==> src/rtl/lsu_pkg.sv <==
// rtl/lsu_pkg.sv - shared funct3 encodings, FSM state encoding and word-index width for the load/store unit
package lsu_pkg;

   // Word index into the attached data memory (32 words)
   localparam int IDX_W = 5;

   // RV32I load/store funct3 encodings
   localparam logic [2:0] F3_B  = 3'b000;
   localparam logic [2:0] F3_H  = 3'b001;
   localparam logic [2:0] F3_W  = 3'b010;
   localparam logic [2:0] F3_BU = 3'b100;
   localparam logic [2:0] F3_HU = 3'b101;

   // Access size carried in funct3[1:0]
   localparam logic [1:0] SZ_B = 2'b00;
   localparam logic [1:0] SZ_H = 2'b01;
   localparam logic [1:0] SZ_W = 2'b10;

   // FSM state encoding
   localparam logic [1:0] ST_IDLE = 2'd0;
   localparam logic [1:0] ST_RD   = 2'd1;
   localparam logic [1:0] ST_WR   = 2'd2;
   localparam logic [1:0] ST_RESP = 2'd3;

   function automatic logic is_bad_funct3(input logic [2:0] f3);
      return !(f3 inside {F3_B, F3_H, F3_W, F3_BU, F3_HU});
   endfunction

endpackage

==> src/rtl/lsu_align.sv <==
// rtl/lsu_align.sv - combinational load lane select/extension and store lane merge
module lsu_align
   import lsu_pkg::*;
(
   input  logic [2:0]  funct3,
   input  logic [1:0]  byte_off,
   input  logic [31:0] word_in,
   input  logic [15:0] store_data,
   output logic [31:0] load_data,
   output logic [31:0] merge_data
);

   logic [7:0]  lane8;
   logic [15:0] lane16;
   logic [4:0]  sh;

   // Byte offset is already aligned to the access size, so it addresses the lane directly
   always_comb begin
      sh         = {byte_off, 3'b000};
      lane8      = word_in[sh +: 8];
      lane16     = word_in[{byte_off[1], 4'b0000} +: 16];
      load_data  = '0;
      merge_data = word_in;
      case (funct3[1:0])
         SZ_B: begin
            load_data  = {{24{~funct3[2] & lane8[7]}}, lane8};
            merge_data = (word_in & ~(32'h0000_00FF << sh)) | ({24'b0, store_data[7:0]} << sh);
         end
         SZ_H: begin
            load_data  = {{16{~funct3[2] & lane16[15]}}, lane16};
            merge_data = (word_in & ~(32'h0000_FFFF << sh)) | ({16'b0, store_data} << sh);
         end
         SZ_W: begin
            load_data  = word_in;
            merge_data = word_in;
         end
         default: begin
            load_data  = '0;
            merge_data = word_in;
         end
      endcase
   end

endmodule

==> src/rtl/load_store_unit.sv <==
// rtl/load_store_unit.sv - RV32I load/store FSM; define LSU_MISALIGN_TRAP_EN to fault misaligned half/word accesses
module load_store_unit
   import lsu_pkg::*;
#(
   parameter int MEM_WORDS = 32
) (
   input  logic             clk,
   input  logic             reset,
   input  logic             req_valid,
   output logic             req_ready,
   input  logic             req_we,
   input  logic [2:0]       req_funct3,
   input  logic [31:0]      req_addr,
   input  logic [31:0]      req_wdata,
   output logic             resp_valid,
   input  logic             resp_ready,
   output logic [31:0]      resp_rdata,
   output logic             resp_err,
   output logic [IDX_W-1:0] read_addr,
   output logic [IDX_W-1:0] write_addr,
   output logic [31:0]      write_data,
   output logic             sw,
   input  logic [31:0]      read_data
);

   logic [1:0]       state;
   logic [IDX_W-1:0] idx_q;
   logic [2:0]       f3_q;
   logic             we_q;
   logic [1:0]       off_q;
   logic [15:0]      wdata_q;

   logic [1:0]       req_size;
   logic [IDX_W-1:0] req_idx;
   logic [1:0]       req_off;
   logic             req_fault;
   logic [31:0]      load_data;
   logic [31:0]      merge_data;

   assign req_size = req_funct3[1:0];
   assign req_idx  = req_addr[6:2];

`ifdef LSU_MISALIGN_TRAP_EN
   logic req_misalign;
   assign req_misalign = (req_size == SZ_H && req_addr[0]) ||
                         (req_size == SZ_W && req_addr[1:0] != 2'b00);
   assign req_fault = is_bad_funct3(req_funct3) ||
                      (req_addr >= 32'(MEM_WORDS) * 32'd4) || req_misalign;
`else
   assign req_fault = is_bad_funct3(req_funct3) ||
                      (req_addr >= 32'(MEM_WORDS) * 32'd4);
`endif

   // Clear low address bits below the access size; a trapping build has already faulted these
   always_comb begin
      case (req_size)
         SZ_H:    req_off = {req_addr[1], 1'b0};
         SZ_W:    req_off = 2'b00;
         default: req_off = req_addr[1:0];
      endcase
   end

   lsu_align u_align (
      .funct3     (f3_q),
      .byte_off   (off_q),
      .word_in    (read_data),
      .store_data (wdata_q),
      .load_data  (load_data),
      .merge_data (merge_data)
   );

   assign req_ready  = (state == ST_IDLE);
   assign resp_valid = (state == ST_RESP);
   assign sw         = (state == ST_WR);
   assign write_addr = idx_q;
   // The memory read is one cycle deep, so the accept cycle already presents the incoming index
   assign read_addr  = (state == ST_IDLE && reset && req_valid && !req_fault) ? req_idx : idx_q;

   // Request capture, IDLE/RD/WR/RESP sequencing and response registers
   always_ff @(posedge clk) begin
      if (!reset) begin
         state      <= ST_IDLE;
         idx_q      <= '0;
         f3_q       <= '0;
         we_q       <= 1'b0;
         off_q      <= '0;
         wdata_q    <= '0;
         write_data <= '0;
         resp_rdata <= '0;
         resp_err   <= 1'b0;
      end else begin
         case (state)
            ST_IDLE: begin
               if (req_valid) begin
                  idx_q   <= req_idx;
                  f3_q    <= req_funct3;
                  we_q    <= req_we;
                  off_q   <= req_off;
                  wdata_q <= req_wdata[15:0];
                  if (req_fault) begin
                     state      <= ST_RESP;
                     resp_err   <= 1'b1;
                     resp_rdata <= '0;
                  end else if (req_we && req_size == SZ_W) begin
                     state      <= ST_WR;
                     write_data <= req_wdata;
                  end else begin
                     state <= ST_RD;
                  end
               end
            end
            ST_RD: begin
               if (we_q) begin
                  write_data <= merge_data;
                  state      <= ST_WR;
               end else begin
                  resp_rdata <= load_data;
                  resp_err   <= 1'b0;
                  state      <= ST_RESP;
               end
            end
            ST_WR: begin
               resp_rdata <= '0;
               resp_err   <= 1'b0;
               state      <= ST_RESP;
            end
            default: begin
               if (resp_ready) begin
                  resp_rdata <= '0;
                  resp_err   <= 1'b0;
                  state      <= ST_IDLE;
               end
            end
         endcase
      end
   end

endmodule

==> config.mk <==
export PLATFORM = ihp-sg13g2
export DESIGN_NAME = load_store_unit
export DESIGN_NICKNAME = d
export VERILOG_FILES = /design/src/rtl/lsu_pkg.sv /design/src/rtl/lsu_align.sv /design/src/rtl/load_store_unit.sv
export SDC_FILE = /design/constraint.sdc
export NUM_CORES = 1
export LEC_CHECK = 0
export ABC_AREA = 1
export BUFFER_PORTS_ARGS = -buffer_cell sg13g2_buf_2
export CAP_MARGIN = 25
export CORE_UTILIZATION = 35
export CTS_CLUSTER_DIAMETER = 30
export CTS_CLUSTER_SIZE = 6
export DETAILED_ROUTE_END_ITERATION = 12
export HOLD_SLACK_MARGIN = 0.02
export SETUP_SLACK_MARGIN = 0.1
export SYNTH_ARGS = -nofsm -noshare
export SYNTH_HDL_FRONTEND = slang
export SYNTH_SLANG_ARGS = --single-unit
==> constraint.sdc <==
create_clock -name clk -period 1.62 [get_ports clk]
set_clock_uncertainty 0.15 [all_clocks]
set_input_delay 0.243 -clock clk [delete_from_list [all_inputs] [get_ports clk]]
set_output_delay 0.243 -clock clk [all_outputs]
set_load 0.01 [all_outputs]
### Word level (Yosys, flattened, before mapping)

Cells that the tools add are included.

| storage, ports and cells | value |
|---|---|
| flip-flop bits (word level) | 94 |
| word-level logic and storage cells | 84 |
| input port bits | 104 |
| output and inout bits | 78 |

| cells by class | value |
|---|---|
| shift operators | 6 |
| equal/unequal tests | 17 |
| bitwise operators | 9 |
| $lt $le $gt $ge | 1 |
| reductions and logical operators | 17 |
| muxes and demuxes | 25 |

Operator list:

| cell | number |
|---|---|
| $mux W32 | 8 |
| $pmux W32 S3 | 2 |
| $pmux W32 S2 | 2 |
| $and A32 B32 Y32 | 2 |
| $not A32 Y32 | 2 |
| $or A32 B32 Y32 | 2 |
| $ge A32 B8 Y1 const B | 1 |
| $shiftx A32 B6 Y16 | 1 |
| $shiftx A32 B6 Y8 | 1 |
| $shl A16 B5 Y32 | 1 |
| $shl A16 B5 Y32 const A | 1 |
| $shl A8 B5 Y32 | 1 |
| $shl A8 B5 Y32 const A | 1 |
| $eq A2 B2 Y1 const B | 4 |
| $mux W2 | 4 |
| $ne A2 B2 Y1 const B | 4 |
| $eq A2 B1 Y1 const B | 3 |
| $eq A3 B3 Y1 const B | 2 |
| $pmux W2 S3 | 1 |
| $mux W1 | 5 |
| $mux W5 | 1 |
| $reduce_and A5 Y1 | 1 |
| $reduce_bool A5 Y1 | 1 |
| $logic_and A1 B1 Y1 | 4 |
| other kinds (15) | 20 |

### Logic depth before layout (Yosys ltp)

Gate-level depths: netlist (run 1).

| logic depth | value |
|---|---|
| word-level depth | 7 |
| gate-level depth with buffers | 12 |
| gate-level depth less buffers | 11 |

### Modules after synthesis

A second synthesis (run 1) with hierarchy kept.

| second synthesis, totals | value |
|---|---|
| cell total of the unflattened synthesis | 966 |
| area total of the unflattened synthesis | 11,673.5 um^2 |

Modules (own cells, without submodules):

| module | area each (um^2) | instances | cells an instance | seq. area each (um^2) |
|---|---|---|---|---|
| load_store_unit | 9,291.5 | 1 | 672 | 4,604.9 |
| lsu_align | 2,382.0 | 1 | 294 | 0.0 |

### Worst setup path before layout (run 1)

No wires, ideal clock.

| path | value |
|---|---|
| path kind | register -> output |
| start point | register state[1] |
| end point | output read_addr[0] |
| data arrival time | 906 ps |
| cell stages (with the launch flop) | 9 |
| path buffers | 2 |
| required time | 1,227 ps |
| setup slack | 321 ps |
| path through | dfrbpq_1 -> nor2_2 -> inv_1 -> nor2_1 -> buf_2 -> nand2_1 -> nand2b_1 -> buf_2 -> a21oi_1 |

| between the ends | value |
|---|---|
| cells in the longest elaborated chain, start to end | 5 |

Ends and longest elaborated chain:

| element | line | source |
|---|---|---|
| start, declared | load_store_unit.sv:26 | `logic [1:0] state;` |
| start signal, assigned | load_store_unit.sv:82 | `state <= ST_IDLE;` |
| start signal, assigned | load_store_unit.sv:101 | `state <= ST_RESP;` |
| start signal, assigned | load_store_unit.sv:105 | `state <= ST_WR;` |
| $logic_not A2 Y1 | n/a |  |
| net req_ready | load_store_unit.sv:10 | `output logic req_ready,` |
| $logic_and A1 B1 Y1 (3 in series) | load_store_unit.sv:77 | `assign read_addr = (state == ST_IDLE && reset && req_valid && !req_fault) ? req_idx : idx_q;` |
| $mux W5 | load_store_unit.sv:77 |  |
| end, declared | load_store_unit.sv:19 | `output logic [IDX_W-1:0] read_addr,` |

The timed path passes the listed nets, and every way through them passes these cells.

### Worst setup path in the final report (run 1)

| path | value |
|---|---|
| start point | register state[1] |
| end point | register off_q[1] |

| between the ends | value |
|---|---|
| cells in the longest elaborated chain, start to end | 2 |

Ends and longest elaborated chain:

| element | line | source |
|---|---|---|
| $logic_not A2 Y1 | load_store_unit.sv:92 | `case (state)` |
| $reduce_and A2 Y1 (no source line) | n/a |  |
| end signal, assigned | load_store_unit.sv:98 | `off_q <= req_off;` |
| end, declared | load_store_unit.sv:30 | `logic [1:0] off_q;` |

Every way passes these cells.
A chain may end at the register's enable or synchronous reset.

==> results of run 1 <==
final cells by class:
cell class	count	area [µm²]	area share, %
sequential	94	4610	30.0
multi-input combinational	675	5610	36.4
clock buffer	17	749	4.87
clock inverter	2	10.9	0.0707
timing repair buffer	329	3360	21.8
inverter	64	367	2.38
tie	94	682	4.43
logic make-up (layout without fill, tap and decap cells):
group                  after synthesis  after routing
AOI/OAI and AO/OA                  185            185
buffers and inverters              118            412
DFF                                 94             94
other                                1             94
and+or+nand+nor                    490            490
what timing repair did:
action                                  4_1_cts  5_1_grt
hold buffers                                 27        0
endpoints found under the setup margin       10       86
hold endpoints to repair                     28        0
setup buffers                                21       10
pin swaps                                     1        9
gates resized for setup                      11       53
sequential cells by signal, indices dropped and copies added, names as in the netlist:
signal and flops:
write_addr 5, we_q 1, off_q 2, resp_rdata 32, f3_q 3, state 2
resp_err 1, wdata_q 16, write_data 32
final timing paths:
check	to	cells past startpoint	slack, ns
setup / recovery	off_q[1]	18	-0.02
hold / removal	f3_q[2]	3	0.05
setup reg to reg	off_q[1]	18	-0.02
hold reg to reg	write_addr[1]	2	0.15
worst max-delay path, delay by kind of cell, from the launching register on:
| family | cells | cell delay, ns |
|---|---|---|
| flops | 1 | 0.19 |
| simple gates | 3 | 0.20 |
| buf+inv | 14 | 0.91 |
| compound gates | 1 | 0.07 |
power breakdown:
part	switching (mW)	internal [mW]	total (mW)
Clock	0.717	1.48	2.20
Combinational	0.987	0.781	1.77
Sequential	0.115	3.50	3.62
layer usage:
metal	up-vias	track usage [%]	part of all wire (%)
Metal5	-	0	0.17
Metal4	5	0.274	4.1
Metal3	181	15.2	45
Metal2	3055	22.5	50
Metal1	3592	-	-
Yosys cell counts, drive strengths merged:
| cell | count | area share, % |
|---|---|---|
| nand2 | 297 | 20 |
| a21o | 1 | 0.11 |
| nor2 | 103 | 7.0 |
| tiehi | 1 | 0.066 |
| o21ai | 45 | 3.7 |
| inv | 64 | 3.2 |
| nand3 | 36 | 3.0 |
| a22oi | 26 | 2.6 |
| buf | 54 | 5.1 |
| nand2b | 32 | 2.6 |
| nor2b | 21 | 1.8 |
| dfrbpq | 94 | 42 |
| and3 | 1 | 0.11 |
| a21oi | 113 | 9.3 |
metrics by stage:
step	instances	util [%]
after CTS	1265	48.9
after global placement	1198	44.4
after floorplan	981	-
after detailed placement	1198	44.4
after global routing	1275	50.0
final	1275	50.0
==> out/metrics.yaml, run 1 <==
layout_common_cells: "nand2_1, buf_2, a21oi_1"
grt_pass1_wl_mm: 47.4
diodes: 0
die_h_um: 213
cts_made_buffers: 17
dp.final_hpwl_mm: 25.8
slew_headroom_pct: 86.3
slew_viol_final: 0
grt-ovfl-total: 0
synth_seq_cells: 94
syn_inst: 888
crit_type: "reg2reg"
fin_area_um2: 15400
cts_sinks: 94
worstReg2RegStart: "state[1]"
portBuffers: 181
slowest_stage: "dfrbpq_2"
grtUsageTotal_pct: 9.30
initial_core_util_pct: 35.9
seq_area_frac_synth_pct: 41.7
synthDistinctLibCells: 23
rows: 46
crit_arrival_ns: 1.66
drive_gt1_share_pct: 22.9
path_cells: "nor2_2 > inv_2 > nor2_2 > nand2_2 > buf_1 > buf_1 > buf_1 > buf_1 > buf_1 > buf_1 > buf_1 > buf_1 > buf_1 > buf_1 > buf_2 > buf_1 > buf_2 > o21ai_1"
route.detailed.drc: 0
setup_viol: 1
dr.pass1.iters: 4
place_area_um2: 13700
antenna_found_initial: 0
area_growth_pct: 39.3
status: "finished with violations"
cp-end-kind: "register"
max_freq_mhz: 610
htreeDepth: 4
finalCritPeriodShare_pct: 101
root_buffer: "buf_8"
vias: 6833
via_per_inst: 5.36
rsz0062_at_grt: "yes"
wirelength_mm: 31.5
min_from: "req_funct3[2]"
drv_cap: 0
wl_per_cell_um: 24.7
setup_slack_ns: -0.0202
worst_hold_path_type: "in2reg"
synth_comb_area_leader: "simple AND/OR/NAND/NOR gates"
p_per_area_nw_per_um2: 493
synth-compound-area-share_pct: 15.7
clkSlewWorstSetupHoldPaths_ns: 0.03
final_common_cell: "nand2_1"
fillers: 1929
required_ns: 1.64
yosysWarnings: 1
core_region_area_um2: 30800
dp_slack_ns: -0.00482
irDropWorstVdd_mv: 13.9
syn_area_um2: 11000
path_common_cell: "buf_1"
timing.final.hold_violations: 0
wl_metal2_mm: 15.8
fp.dieW_um: 213
setup.worst_path.start: "state[1]"
hold_slack_ns: 0.0460
ios: 182
drv_fanout: 1
period_needed_ns: 1.64
max_stage_delay_ns: 0.19
synthMuxAreaShare_pct: 0
violations: "max-fanout violations, negative setup slack"
worstMarginPinSlew_ns: 0.343
routed-wl-metal4_mm: 1.29
final_nets: 1379
p_leak_nw: 1040
first_global_vias: 7005
setup-tns-final_ns: -0.0202
clk_latency_ns: 0.30
post_synth.cell_area_avg_um2: 12.4
synth-xor-area-share_pct: 0
initialDrtViolationCount: 428
yosys.area_share.simple_pct: 34.2
antenna_left: 0
cts_tree: "done"
die-area_um2: 45200
grt_max_degree: 17
crit_fanout: 2
metal3RoutedLength_mm: 14.3
gp_congestion: 0.543
fin_total_pwr_mw: 7.58
start_kind: "register"
cts_buffer_depth: 2
taps: 0
(Power assumes the default switching activity.)
==> run 2, diff against run 1 <==
CORE_ASPECT_RATIO = 0.9   (was not set)
==> out/metrics.yaml, run 2 (synthesis results as in run 1) <==
status: "finished with violations"  # unchanged
violations: "max-fanout violations, negative setup slack"  # unchanged
cts_sinks: 94  # unchanged
cts_made_buffers: 17  # unchanged
wl_per_cell_um: 24.6  # was 24.7 µm
cts_tree: "done"  # unchanged
htreeDepth: 4  # unchanged
grt_max_degree: 17  # unchanged
gp_congestion: 0.547  # was 0.543
comb_power_share_pct: 22.5  # was 23.3%
period_needed_ns: 1.64  # about the same
layout_common_cells: "nand2_1, buf_2, a21oi_1"  # unchanged
net-switching-power_mw: 1.80  # was 1.82 mW
route.detailed.drc: 0  # unchanged
p_per_area_nw_per_um2: 496  # was 493 nW/µm²
dr.pass1.iters: 5  # was 4
clkSlewWorstSetupHoldPaths_ns: 0.03  # about the same
crit_fanout: 2  # unchanged
p_int_mw: 5.71  # was 5.76 mW
worstMarginPinSlew_ns: 0.252  # was 0.343 ns
timing.final.hold_violations: 0  # unchanged
fillers: 1952  # was 1,929
worst_hold_path_type: "in2reg"  # unchanged
setup_viol: 1  # unchanged
antenna_found_initial: 0  # unchanged
max_freq_mhz: 611  # was 610 MHz
top_regs: "resp_rdata: 32 flops, write_data: 32 flops, wdata_q: 16 flops"  # unchanged
area_growth_pct: 37.1  # was 39.3%
ios: 182  # unchanged
antenna_left: 0  # unchanged
min_from: "reset"  # was req_funct3[2]
portBuffers: 181  # unchanged
taps: 0  # unchanged
p_leak_nw: 1060  # was 1040 nW
cts_buffer_depth: 2  # unchanged
p_sw_share_pct: 23.9  # was 24.0%
fp.dieW_um: 222  # was 213 µm
vias: 6670  # was 6,833
initial_core_util_pct: 35.6  # was 35.9%
start_kind: "register"  # unchanged
die_h_um: 204  # was 213 µm
fin_total_pwr_mw: 7.51  # was 7.58 mW
clockPowerShare_pct: 29.3  # was 29.0%
irDropWorstVdd_mv: 64.7  # was 13.9 mV
initialDrtViolationCount: 404  # was 428
place_area_um2: 13600  # was 13,700 µm²
dp_slack_ns: -0.0325  # was -0.00482 ns
first_global_vias: 6841  # was 7,005
post-route-util_pct: 48.8  # was 50.0%
dp.final_hpwl_mm: 25.6  # was 25.8 mm
grt_pass1_wl_mm: 46.1  # was 47.4 mm
slowest_stage: "dfrbpq_2"  # unchanged
rows: 44  # was 46
setup_slack_ns: -0.0154  # was -0.0202 ns
crit_type: "reg2reg"  # unchanged
core_region_area_um2: 31100  # was 30,800 µm²
final_common_cell: "nand2_1"  # unchanged
setup-tns-final_ns: -0.0154  # was -0.0202 ns
setup.worst_path.start: "state[1]"  # unchanged
rsz0062_at_grt: "yes"  # unchanged
via_per_inst: 5.28  # was 5.36
slew_viol_final: 0  # unchanged
slew_headroom_pct: 89.9  # was 86.3%
clk_latency_ns: 0.30  # about the same
finalCritPeriodShare_pct: 101  # about the same
root_buffer: "buf_8"  # unchanged
grtUsageTotal_pct: 8.97  # was 9.30%
drv_cap: 0  # unchanged
die-area_um2: 45300  # was 45,200 µm²
final_nets: 1367  # was 1,379
cp-end-kind: "register"  # unchanged
drive_gt1_share_pct: 22.2  # was 22.9%
path_common_cell: "buf_1"  # unchanged
worstReg2RegStart: "state[1]"  # unchanged
crit_arrival_ns: 1.66  # about the same
drv_fanout: 1  # unchanged
diodes: 0  # unchanged
wirelength_mm: 31.0  # was 31.5 mm
fin_area_um2: 15200  # was 15,400 µm²
seq_power_share_pct: 48.1  # was 47.7%
path_cells: "nor2_2 > inv_2 > nor2_2 > nand2_2 > buf_1 > buf_1 > buf_1 > buf_1 > buf_1 > buf_1 > buf_1 > buf_1 > buf_2 > buf_2 > buf_1 > buf_1 > buf_1 > buf_1 > o21ai_1"  # was nor2_2 > inv_2 > nor2_2 > nand2_2 > buf_1 > buf_1 > buf_1 > buf_1 > buf_1 > buf_1 > buf_1 > buf_1 > buf_1 > buf_1 > buf_2 > buf_1 > buf_2 > o21ai_1
max_stage_delay_ns: 0.19  # about the same
grt-ovfl-total: 0  # unchanged
required_ns: 1.64  # about the same
[run 2: cell types whose count changed in the layout (fill, tap and decap cells not counted), sizes merged]
cell         change
buf             -11
dlygate4sd2      -1
[run 2: critical path: cells and delay by family (launching register included)]
kind | cells | cell delay [ns]
AOI/OAI and AO/OA | 1 | 0.07
buffers and inverters | 15 | 0.91
DFF | 1 | 0.19
and+or+nand+nor | 3 | 0.18
[run 2: area by class of cell]
class	instances	area, µm²	share of cell area [%]
multi-input cells	675	5580	36.9
tie cells	94	682	4.50
clock inverters	2	10.9	0.0718
inverters	64	365	2.41
repair buffers	317	3150	20.8
clock buffers	17	749	4.94
flip-flops and latches	94	4610	30.4
[run 2: path summary, 6_finish.rpt]
| kind | cells past startpoint | to | slack (ns) |
|---|---|---|---|
| max | 19 | off_q[1] | -0.02 |
| min | 3 | f3_q[2] | 0.03 |
| max reg2reg | 19 | off_q[1] | -0.02 |
| min reg2reg | 2 | resp_rdata[3] | 0.15 |
[run 2: through the flow]
stage	instances	hold WS [ns]
floorplan	981	0.131
global placement	1195	0.138
detailed placement	1196	0.142
CTS	1260	0.0323
global route	1263	0.0464
finish	1263	0.0346
[run 2: metal layers]
metal	vias to the layer above	track usage (%)	routed length, µm	share of wire (%)
Metal3	164	15.7	14700	47
Metal5	-	0	7	0.023
Metal2	2937	20.4	15400	50
Metal4	2	0.162	901	2.9
Metal1	3567	-	-	-
[run 2: power groups by stage]
stage,Clock (mW),Combinational [mW],Sequential (mW)
6_report,2.20,1.69,3.62
4_1_cts,2.25,1.66,3.62
5_1_grt,2.33,1.88,3.64
3_5_place_dp,0,1.54,3.64
2_1_floorplan,0,0.914,3.64
3_3_place_gp,0,1.53,3.64
[run 2: timing repair]
action                                  CTS  global route
hold buffers                             26             0
hold endpoints to repair                 27             0
endpoints found under the setup margin    5            71
pin swaps                                 6             5
setup buffers                            19             3
resized for setup                        25            22
==> run 3, diff against run 2 <==
ABC_CLOCK_PERIOD_IN_PS = 1620   (was not set)
CORE_MARGIN = 22   (was not set)
PLACE_DENSITY_LB_ADDON = 0.1   (was not set)
==> out/metrics.yaml, run 3 (synthesis results as in run 1) <==
finalCritPeriodShare_pct: 108  # was 101%
layout_common_cells: "nand2_1, buf_2, a21oi_1"  # unchanged
rsz0062_at_grt: "yes"  # unchanged
root_buffer: "buf_8"  # unchanged
status: "finished with violations"  # unchanged
comb_power_share_pct: 22.8  # was 22.5%
p_sw_share_pct: 24.2  # was 23.9%
p_per_area_nw_per_um2: 494  # was 496 nW/µm²
dr.pass1.iters: 4  # was 5
clockPowerShare_pct: 29.3  # about the same
ios: 182  # unchanged
slowest_stage: "dfrbpq_2"  # unchanged
setup_viol: 1  # unchanged
antenna_left: 0  # unchanged
timing.final.hold_violations: 0  # unchanged
worstMarginPinSlew_ns: 0.211  # was 0.252 ns
period_needed_ns: 1.74  # was 1.64 ns
drive_gt1_share_pct: 22.4  # was 22.2%
cts_tree: "done"  # unchanged
clk_latency_ns: 0.30  # about the same
violations: "max-fanout violations, negative setup slack"  # unchanged
gp_congestion: 0.549  # was 0.547
wl_per_cell_um: 25.7  # was 24.6 µm
initial_core_util_pct: 35.5  # was 35.6%
grt_max_degree: 17  # unchanged
crit_arrival_ns: 1.75  # was 1.66 ns
dp_slack_ns: -0.0762  # was -0.0325 ns
htreeDepth: 4  # unchanged
dp.final_hpwl_mm: 27.4  # was 25.6 mm
rows: 44  # unchanged
cts_buffer_depth: 2  # unchanged
drv_fanout: 1  # unchanged
drv_cap: 0  # unchanged
fin_total_pwr_mw: 7.54  # was 7.51 mW
layout.area.seq_um2: 4610  # unchanged
portBuffers: 181  # unchanged
crit_fanout: 2  # unchanged
clkSlewWorstSetupHoldPaths_ns: 0.03  # about the same
post-route-util_pct: 49.0  # was 48.8%
final_common_cell: "nand2_1"  # unchanged
taps: 0  # unchanged
diodes: 0  # unchanged
max_stage_delay_ns: 0.18  # was 0.19 ns
setup_slack_ns: -0.122  # was -0.0154 ns
antenna_found_initial: 0  # unchanged
crit_type: "reg2reg"  # unchanged
wirelength_mm: 32.8  # was 31.0 mm
fp.dieW_um: 231  # was 222 µm
die-area_um2: 49200  # was 45,300 µm²
p_int_mw: 5.71  # about the same
cp-end-kind: "register"  # unchanged
area_growth_pct: 38.2  # was 37.1%
vias: 6662  # was 6,670
worst_hold_path_type: "in2reg"  # unchanged
route.detailed.drc: 0  # unchanged
p_leak_nw: 1050  # was 1060 nW
first_global_vias: 6916  # was 6,841
start_kind: "register"  # unchanged
net-switching-power_mw: 1.82  # was 1.80 mW
initialDrtViolationCount: 331  # was 404
cts_made_buffers: 17  # unchanged
die_h_um: 213  # was 204 µm
grt-ovfl-total: 0  # unchanged
seq_power_share_pct: 47.9  # was 48.1%
path_cells: "nor2_2 > inv_2 > nor2_2 > nand2_2 > buf_1 > buf_1 > buf_1 > buf_2 > buf_1 > buf_1 > buf_1 > buf_2 > buf_1 > buf_1 > buf_1 > buf_1 > buf_2 > buf_1 > o21ai_1"  # was nor2_2 > inv_2 > nor2_2 > nand2_2 > buf_1 > buf_1 > buf_1 > buf_1 > buf_1 > buf_1 > buf_1 > buf_1 > buf_2 > buf_2 > buf_1 > buf_1 > buf_1 > buf_1 > o21ai_1
cts_sinks: 94  # unchanged
multi_input_area_um2: 5590  # was 5580 µm²
fillers: 2004  # was 1,952
via_per_inst: 5.22  # was 5.28
grt_pass1_wl_mm: 48.5  # was 46.1 mm
top_regs: "resp_rdata: 32 flops, write_data: 32 flops, wdata_q: 16 flops"  # unchanged
core_region_area_um2: 31100  # about the same
slew_headroom_pct: 91.6  # was 89.9%
max_freq_mhz: 574  # was 611 MHz
grtUsageTotal_pct: 8.84  # was 8.97%
required_ns: 1.63  # was 1.64 ns
slew_viol_final: 0  # unchanged
irDropWorstVdd_mv: 23.3  # was 64.7 mV
path_common_cell: "buf_1"  # unchanged
final_nets: 1381  # was 1,367
[run 3: cell count changes in the layout (fill, tap and decap cells not counted)]
cell | previous run | this run
buf_1 | 70 | 74
buf_2 | 203 | 210
buf_4 | 5 | 9
buf_8 | 14 | 12
dlygate4sd3_1 | 26 | 27
inv_1 | 59 | 62
inv_2 | 6 | 3
nand2_1 | 287 | 288
nand2_2 | 10 | 9
nand2b_1 | 31 | 30
nand2b_2 | 1 | 2
[run 3: cell type report]
type                       instances  share of cell area, %
clock buffer                      17                   4.91
timing repair buffer             331                   21.4
inverter                          64                   2.35
multi-input combinational        675                   36.6
clock inverter                     2                 0.0713
tie                               94                   4.47
sequential                        94                   30.2
[run 3: through the flow]
stage | area [µm²] | instances | setup TNS [ns] | hold slack, ns
floorplan | 11700 | 981 | 0 | 0.131
global placement | 13700 | 1207 | -0.334 | 0.136
detailed placement | 13700 | 1207 | -0.580 | 0.142
CTS | 15100 | 1271 | -0.149 | 0.0265
global route | 15300 | 1277 | -0.574 | 0.0428
finish | 15300 | 1277 | -0.122 | 0.0449
[run 3: per-layer routing]
layer / track usage, % / vias to the layer above / routed length [µm]
Metal3: 15.2 / 106 / 15400
Metal4: 0 / 0 / 478
Metal1: - / 3586 / -
Metal5: 0 / - / 0
Metal2: 20.8 / 2970 / 16900
[run 3: repair_timing]
item | 4_1_cts | 5_1_grt
endpoints found under the hold margin | 28 | 0
gates resized for setup | 14 | 32
hold buffers | 27 | 0
cloned | 0 | 0
pin swaps | 3 | 6
endpoints found under the setup margin | 9 | 42
setup buffers | 18 | 6
[run 3: power groups by stage]
| stage | Clock (mW) | Sequential (mW) | Combinational (mW) |
|---|---|---|---|
| floorplan | 0 | 3.64 | 0.914 |
| global placement | 0 | 3.64 | 1.59 |
| detailed placement | 0 | 3.64 | 1.59 |
| CTS | 2.25 | 3.61 | 1.67 |
| global route | 2.34 | 3.63 | 1.91 |
| finish | 2.21 | 3.61 | 1.72 |
[run 3: path summary, 6_finish.rpt]
check	from	to	slack (ns)	cells after the start
setup / recovery	state[1]	off_q[1]	-0.12	19
hold / removal	req_wdata[10]	wdata_q[10]	0.04	3
setup reg to reg	state[1]	off_q[1]	-0.12	19
hold reg to reg	resp_rdata[23]	resp_rdata[23]	0.15	2
[run 3: worst max-delay path: cells and delay by family (launching register included)]
kind	cells	cell delay, ns
buffers and inverters	15	0.93
and+or+nand+nor	3	0.23
AOI/OAI and AO/OA	1	0.10
DFF	1	0.18
